==> config.mk <==
export PLATFORM = ihp-sg13g2
export DESIGN_NAME = vend_ctrl_multi
export DESIGN_NICKNAME = d
export VERILOG_FILES = /design/src/rtl/vend_pkg.sv /design/src/rtl/vend_stock_bank.sv /design/src/rtl/vend_ctrl_multi.sv
export SDC_FILE = /design/constraint.sdc
export NUM_CORES = 1
export LEC_CHECK = 0
export BUFFER_PORTS_ARGS = -buffer_cell sg13g2_buf_2
export CORE_MARGIN = 17
export CORE_UTILIZATION = 35
export DETAILED_ROUTE_END_ITERATION = 7
export PLACE_DENSITY = 0.54
export SETUP_SLACK_MARGIN = 0.4
export SLEW_MARGIN = 30
export SYNTH_ARGS = -nofsm -noshare
export SYNTH_HDL_FRONTEND = slang
export SYNTH_SLANG_ARGS = --single-unit
==> constraint.sdc <==
create_clock -name clk -period 1.9 [get_ports clk]
set_input_delay 0.38 -clock clk [delete_from_list [all_inputs] [get_ports clk]]
set_output_delay 0.38 -clock clk [all_outputs]
set_load 0.01 [all_outputs]
==> src/rtl/vend_pkg.sv <==
// Shared types and helpers for the multi-product vending controller:
// coin codes, FSM state enum, coin values and greedy change selection.
package vend_pkg;

  localparam logic [1:0] COIN_5  = 2'b00;
  localparam logic [1:0] COIN_10 = 2'b01;
  localparam logic [1:0] COIN_20 = 2'b10;
  localparam logic [1:0] COIN_50 = 2'b11;

  typedef enum logic [1:0] {
    IDLE,
    CREDIT,
    VEND,
    CHANGE
  } state_e;

  function automatic logic [5:0] coin_value(input logic [1:0] code);
    logic [5:0] v;
    v = 6'd5;
    unique case (code)
      COIN_5:  v = 6'd5;
      COIN_10: v = 6'd10;
      COIN_20: v = 6'd20;
      COIN_50: v = 6'd50;
    endcase
    return v;
  endfunction

  // Largest coin not exceeding the amount; callers only ask with
  // a nonzero multiple of 5, so COIN_5 is the floor.
  function automatic logic [1:0] greedy_change(input logic [31:0] amt);
    logic [1:0] c;
    if (amt >= 32'd50)      c = COIN_50;
    else if (amt >= 32'd20) c = COIN_20;
    else if (amt >= 32'd10) c = COIN_10;
    else                    c = COIN_5;
    return c;
  endfunction

endpackage

==> src/rtl/vend_stock_bank.sv <==
// Per-product stock counters with decrement-by-id and restock.
// Ports: clk/rst, dec_en_i+dec_id_i, restock_i, empty_o (stock==0).
module vend_stock_bank #(
  parameter int NUM_PRODUCTS = 4,
  parameter int STOCK_W      = 4,
  parameter int STOCK_INIT   = 8,
  parameter int ID_W         = 2
) (
  input  logic                    clk,
  input  logic                    rst,
  input  logic                    dec_en_i,
  input  logic [ID_W-1:0]         dec_id_i,
  input  logic                    restock_i,
  output logic [NUM_PRODUCTS-1:0] empty_o
);

  localparam logic [STOCK_W-1:0] INIT_V = STOCK_W'(STOCK_INIT);

  logic [STOCK_W-1:0]      stock_q [NUM_PRODUCTS];
  logic [STOCK_W-1:0]      stock_d [NUM_PRODUCTS];
  logic [NUM_PRODUCTS-1:0] empty_q;
  logic [NUM_PRODUCTS-1:0] empty_d;

  always_comb begin
    for (int i = 0; i < NUM_PRODUCTS; i++) begin
      stock_d[i] = stock_q[i];
      if (restock_i) begin
        stock_d[i] = INIT_V;
      end else if (dec_en_i && dec_id_i == ID_W'(i)
                   && stock_q[i] != '0) begin
        stock_d[i] = stock_q[i] - STOCK_W'(1);
      end
      empty_d[i] = (stock_d[i] == '0);
    end
  end

  always_ff @(posedge clk) begin
    if (rst) begin
      for (int i = 0; i < NUM_PRODUCTS; i++) begin
        stock_q[i] <= INIT_V;
      end
      empty_q <= {NUM_PRODUCTS{STOCK_INIT == 0}};
    end else begin
      for (int i = 0; i < NUM_PRODUCTS; i++) begin
        stock_q[i] <= stock_d[i];
      end
      empty_q <= empty_d;
    end
  end

  assign empty_o = empty_q;

endmodule

==> src/rtl/vend_ctrl_multi.sv <==
// Multi-product vending controller: credit, vend, greedy change, refund.
// Ports: coin/sel/cancel/restock in; credit, busy, product, change,
// coin_reject, sel_err pulses and per-product empty out. All registered.
module vend_ctrl_multi
  import vend_pkg::*;
#(
  parameter int NUM_PRODUCTS = 4,
  parameter int CREDIT_W     = 8,
  parameter logic [NUM_PRODUCTS*CREDIT_W-1:0] PRICES =
    {8'd30, 8'd15, 8'd10, 8'd5},
  parameter int MAX_CREDIT   = 100,
  parameter int STOCK_W      = 4,
  parameter int STOCK_INIT   = 8,
  localparam int ID_W =
    (NUM_PRODUCTS > 1) ? $clog2(NUM_PRODUCTS) : 1
) (
  input  logic                    clk,
  input  logic                    rst,
  input  logic                    coin_valid,
  input  logic [1:0]              coin_code,
  input  logic                    sel_valid,
  input  logic [ID_W-1:0]         sel_id,
  input  logic                    cancel,
  input  logic                    restock,
  output logic [CREDIT_W-1:0]     credit,
  output logic                    busy,
  output logic                    product_valid,
  output logic [ID_W-1:0]         product_id,
  output logic                    chg_valid,
  output logic [1:0]              chg_code,
  output logic                    coin_reject,
  output logic                    sel_err,
  output logic [NUM_PRODUCTS-1:0] empty
);

  localparam int CW1 = CREDIT_W + 1;

  state_e              state_q, state_d;
  logic [CREDIT_W-1:0] credit_q, credit_d;
  logic                pv_q, pv_d;
  logic [ID_W-1:0]     pid_q, pid_d;
  logic                cv_q, cv_d;
  logic [1:0]          cc_q, cc_d;
  logic                rej_q, rej_d;
  logic                serr_q, serr_d;
  logic                busy_q;

  logic                    dec_en;
  logic                    restock_en;
  logic [NUM_PRODUCTS-1:0] empty_w;

  logic [CREDIT_W-1:0] price;
  logic                id_hit;
  logic                in_stock;
  logic                sel_ok;
  logic [CREDIT_W:0]   coin_sum;
  logic                coin_ok;
  logic [1:0]          chg;
  logic [CREDIT_W-1:0] chg_left;

  always_comb begin
    price    = '0;
    id_hit   = 1'b0;
    in_stock = 1'b0;
    for (int i = 0; i < NUM_PRODUCTS; i++) begin
      if (sel_id == ID_W'(i)) begin
        price    = PRICES[i*CREDIT_W +: CREDIT_W];
        id_hit   = 1'b1;
        in_stock = !empty_w[i];
      end
    end
  end

  assign sel_ok = id_hit && in_stock && (credit_q >= price);

  // One extra bit so the ceiling test cannot be fooled by wrap.
  assign coin_sum = {1'b0, credit_q} + CW1'(coin_value(coin_code));
  assign coin_ok  = coin_sum <= CW1'(MAX_CREDIT);

  assign chg      = greedy_change(32'(credit_q));
  assign chg_left = credit_q - CREDIT_W'(coin_value(chg));

  always_comb begin
    state_d    = state_q;
    credit_d   = credit_q;
    pv_d       = 1'b0;
    pid_d      = pid_q;
    cv_d       = 1'b0;
    cc_d       = cc_q;
    rej_d      = 1'b0;
    serr_d     = 1'b0;
    dec_en     = 1'b0;
    restock_en = 1'b0;
    unique case (state_q)
      IDLE: begin
        restock_en = restock;
        serr_d     = sel_valid;
        if (coin_valid) begin
          if (coin_ok) begin
            credit_d = coin_sum[CREDIT_W-1:0];
            state_d  = CREDIT;
          end else begin
            rej_d = 1'b1;
          end
        end
      end
      CREDIT: begin
        if (cancel) begin
          rej_d   = coin_valid;
          state_d = CHANGE;
        end else if (sel_valid && sel_ok) begin
          rej_d    = coin_valid;
          pv_d     = 1'b1;
          pid_d    = sel_id;
          credit_d = credit_q - price;
          dec_en   = 1'b1;
          state_d  = VEND;
        end else begin
          serr_d = sel_valid;
          if (coin_valid) begin
            if (coin_ok) credit_d = coin_sum[CREDIT_W-1:0];
            else         rej_d    = 1'b1;
          end
        end
      end
      // The dispense cycle already pays the first change coin so
      // change starts one cycle after product_valid.
      VEND: begin
        rej_d   = coin_valid;
        serr_d  = sel_valid;
        state_d = IDLE;
        if (credit_q != '0) begin
          cv_d     = 1'b1;
          cc_d     = chg;
          credit_d = chg_left;
          if (chg_left != '0) state_d = CHANGE;
        end
      end
      CHANGE: begin
        rej_d    = coin_valid;
        serr_d   = sel_valid;
        cv_d     = 1'b1;
        cc_d     = chg;
        credit_d = chg_left;
        if (chg_left == '0) state_d = IDLE;
      end
      default: state_d = IDLE;
    endcase
  end

  always_ff @(posedge clk) begin
    if (rst) begin
      state_q  <= IDLE;
      credit_q <= '0;
      pv_q     <= 1'b0;
      pid_q    <= '0;
      cv_q     <= 1'b0;
      cc_q     <= COIN_5;
      rej_q    <= 1'b0;
      serr_q   <= 1'b0;
      busy_q   <= 1'b0;
    end else begin
      state_q  <= state_d;
      credit_q <= credit_d;
      pv_q     <= pv_d;
      pid_q    <= pid_d;
      cv_q     <= cv_d;
      cc_q     <= cc_d;
      rej_q    <= rej_d;
      serr_q   <= serr_d;
      busy_q   <= (state_d == VEND) || (state_d == CHANGE);
    end
  end

  vend_stock_bank #(
    .NUM_PRODUCTS(NUM_PRODUCTS),
    .STOCK_W     (STOCK_W),
    .STOCK_INIT  (STOCK_INIT),
    .ID_W        (ID_W)
  ) u_stock (
    .clk      (clk),
    .rst      (rst),
    .dec_en_i (dec_en),
    .dec_id_i (sel_id),
    .restock_i(restock_en),
    .empty_o  (empty_w)
  );

  assign credit        = credit_q;
  assign busy          = busy_q;
  assign product_valid = pv_q;
  assign product_id    = pid_q;
  assign chg_valid     = cv_q;
  assign chg_code      = cc_q;
  assign coin_reject   = rej_q;
  assign sel_err       = serr_q;
  assign empty         = empty_w;

endmodule
==> metrics.cfg <==
[status]
status=completed

[drt]
drc=0
wirelength_mm=14.58
antenna_left=0
vias=3755
drt-initial-drc-count=280
avgViaCountPerCell=6.217
drt_pre_antenna_iters=5
wl_per_cell_um=24.13

[critical_path]
path_buf_inv=3
path_cells=buf_2 -> nand2_2 -> a21o_1 -> a221oi_1 -> buf_2 -> o21ai_1 -> a221oi_1 -> nor3_2 -> buf_1 -> a21o_1 -> a221oi_1
cp-start-kind=flop
arrival_ns=1.90
path_class=reg2reg
crit_required_ns=1.99
crit_top_cell=a221oi_1
cp_max_fo=6
slowest_stage=dfrbpq_2
end_kind=flop
cpPeakStageDelay_ns=0.24
worst_path_dominant_cell_family=compound AO/OA/AOI/OAI gates

[final_layout]
num_antenna_cells=0
area_delta_synth_final_pct=20.96
fillers=1110
fin_area_mm2=0.007464
final_layout_size_suffix_gt1_share_pct=19.04
fin_nets=610
utilization_pct=43.84
seqCellArea_mm2=0.001871
multiInputGateArea_mm2=0.003765

[floorplanning]
num_rows=34
design.portCount=31
core_mm2=0.01703
dieArea_mm2=0.02782
start_util_pct=36.24
die_h_um=166.8
nWellTaps=0
chipWidth_um=166.8

[global_route]
grt_max_degree=9
grt_pass1_vias=3629
grt-ovfl-total=0
antenna_found_initial=0
grtUsageTotal_pct=7.198
grt_pass1_wl_mm=23.20

[timing]
grt_setup_unrepaired=true
period_share_pct=95.08
drv_fanout=0
period_minus_slack_ns=1.807
slew_violations=0
finalHoldViolations=0
worstMarginPinSlew_ns=0.2988
max_slew_margin_pct=88.08
timing.hold.ws_ns=0.3015
setup_viol=0
finClkSkew_ns=0.01483
fmax_ghz=0.5535

[placed_design]
port_buffers=30
dp_hpwl_mm=11.28
routabilityCongestion=0.4642
placed_area_mm2=0.006800

[synth]
yosysSeqAreaShare_pct=30.17
synth_compound_area_share_pct=20.58
synth_simple_gate_area_share_pct=33.23
yosys-top-cells-area=dfrbpq_1 (30%), o21ai_1 (6.3%), a21oi_1 (6.0%)
synthCells=459
synth_area_mm2=0.006171
synth_top_flop_cell=dfrbpq_1
synth_mux_area_share_pct=2.382
synth.distinct_cells=38
netlist.area_leader.share_pct=30.17
synth.avg_cell_area_um2=13.44
yosys.area.top_type=dfrbpq_1
ys_warn_count=1
synth_comb_area_leader=simple AND/OR/NAND/NOR gates
synth-seq-cells=38
synth-xor-area-share_pct=2.588

[clock_tree]
tritoncts=done
clk_latency_ns=0.24
clockBufferDepth=2
cts_hold_buffers=0
cts_max_level=3
root_buffer=buf_4
clk_pin_slew_ns=0.05
clock-sinks=38
cts_buffers=9

[power]
ir_worst_vdd_mv=6.161
leakage_uw=0.6206
power_density_mw_per_mm2=539.9

[worst_hold_path]
hold_path.class=reg2reg

[flow_run]
max-cap-violations=0

cell usage after synthesis, drive strengths merged, types with 4 or more instances:
master  number
nor3        20
a21o        10
a221oi      20
nand3b       8
o21ai       43
nand2       39
nand2b      19
a21oi       42
or4          4
nor2b       11
nand3       19
a22oi        7
nor4         9
mux2         6
or2          8
nor2        43
nand4       13
and2        15
dfrbpq      38
and3         6
inv         17
or3          6
buf         43
xnor2       10
kinds of logic (layout without fill, tap and decap cells):
| logic type | Yosys count | after routing |
|---|---|---|
| XOR/XNOR | 11 | 11 |
| multiplexers | 7 | 7 |
| buffers and inverters | 60 | 168 |
| flip-flops | 38 | 38 |
| AND/OR/NAND/NOR | 220 | 220 |
| AO/OA/AOI/OAI | 122 | 122 |
| other | 1 | 38 |
worst reg2reg max path, delay by kind of cell (launching register included):
| kind | cells | stage delay (ns) |
|---|---|---|
| compound gates | 6 | 0.91 |
| buf+inv | 3 | 0.33 |
| flops | 1 | 0.24 |
| simple gates | 2 | 0.19 |
registers in the layout, summed over array words and instances (netlist names):
signal / cells
coin_reject: 1
state_q: 2
sel_err: 1
u_stock.stock_q: 16
product_id: 2
product_valid: 1
u_stock.empty_o: 4
chg_valid: 1
credit: 8
chg_code: 2
cells in the final DEF (no fill, tap or decap), drive strengths merged:
master	instances
nand4	13
nor2	43
a21o	10
nand3	19
or2	8
nor4	9
inv	19
and3	6
and2	15
dfrbpq	38
xnor2	10
or3	6
nand3b	8
nor2b	11
or4	4
nand2b	19
nand2	39
a21oi	42
tiehi	38
buf	149
a221oi	20
mux4	1
nor3	20
o21ai	43
mux2	6
a22oi	7
xor2	1
cell type report:
type,instances,share of cell area [%]
timing repair buffer,136,17.09
sequential,38,25.06
inverter,17,1.434
multi-input combinational,360,50.44
clock buffer,13,2.139
clock inverter,2,0.1458
tie,38,3.695
through the flow:
| step | TNS, ns | setup WS, ns | std cells | power (µW) |
|---|---|---|---|---|
| global placement | 0 | 0.02777 | 555 | 3336 |
| finish | 0 | 0.09344 | 604 | 4030 |
| detailed placement | -0.03126 | -0.02850 | 555 | 3345 |
| floorplan | 0 | 0.1458 | 496 | 2839 |
| CTS | 0 | 0.1936 | 589 | 3927 |
| global route | -0.06974 | -0.02660 | 604 | 4331 |
path summary, 6_finish.rpt:
path                                          startpoint                  endpoint  cells after the start  slack [ns]
worst max-delay path              credit[3]$_SDFFE_PP0P_    credit[0]$_SDFFE_PP0P_                     11        0.09
worst min-delay path            chg_code[0]$_SDFFE_PP0P_  chg_code[0]$_SDFFE_PP0P_                      2        0.30
worst max register to register    credit[3]$_SDFFE_PP0P_    credit[0]$_SDFFE_PP0P_                     11        0.09
worst min register to register  chg_code[0]$_SDFFE_PP0P_  chg_code[0]$_SDFFE_PP0P_                      2        0.30
routing by layer:
metal / vias to the layer above / wire length, µm / GRT usage (%)
Metal5: - / 17 / 0
Metal1: 1908 / - / -
Metal4: 4 / 807 / 0.3100
Metal3: 129 / 5761 / 10.32
Metal2: 1714 / 7991 / 19.31
power breakdown:
part	switching [µW]	internal, µW
Sequential	90.9	1230
Combinational	1310	980
Clock	214	201
Total	1620	2410
timing repair:
| item | 4_1_cts | 5_1_grt |
|---|---|---|
| pin swaps | 20 | 32 |
| setup buffers | 19 | 15 |
| setup endpoints to repair | 33 | 37 |
| resized for setup | 29 | 19 |
| gates cloned | 0 | 0 |
Power figures use the tool's default switching activity.
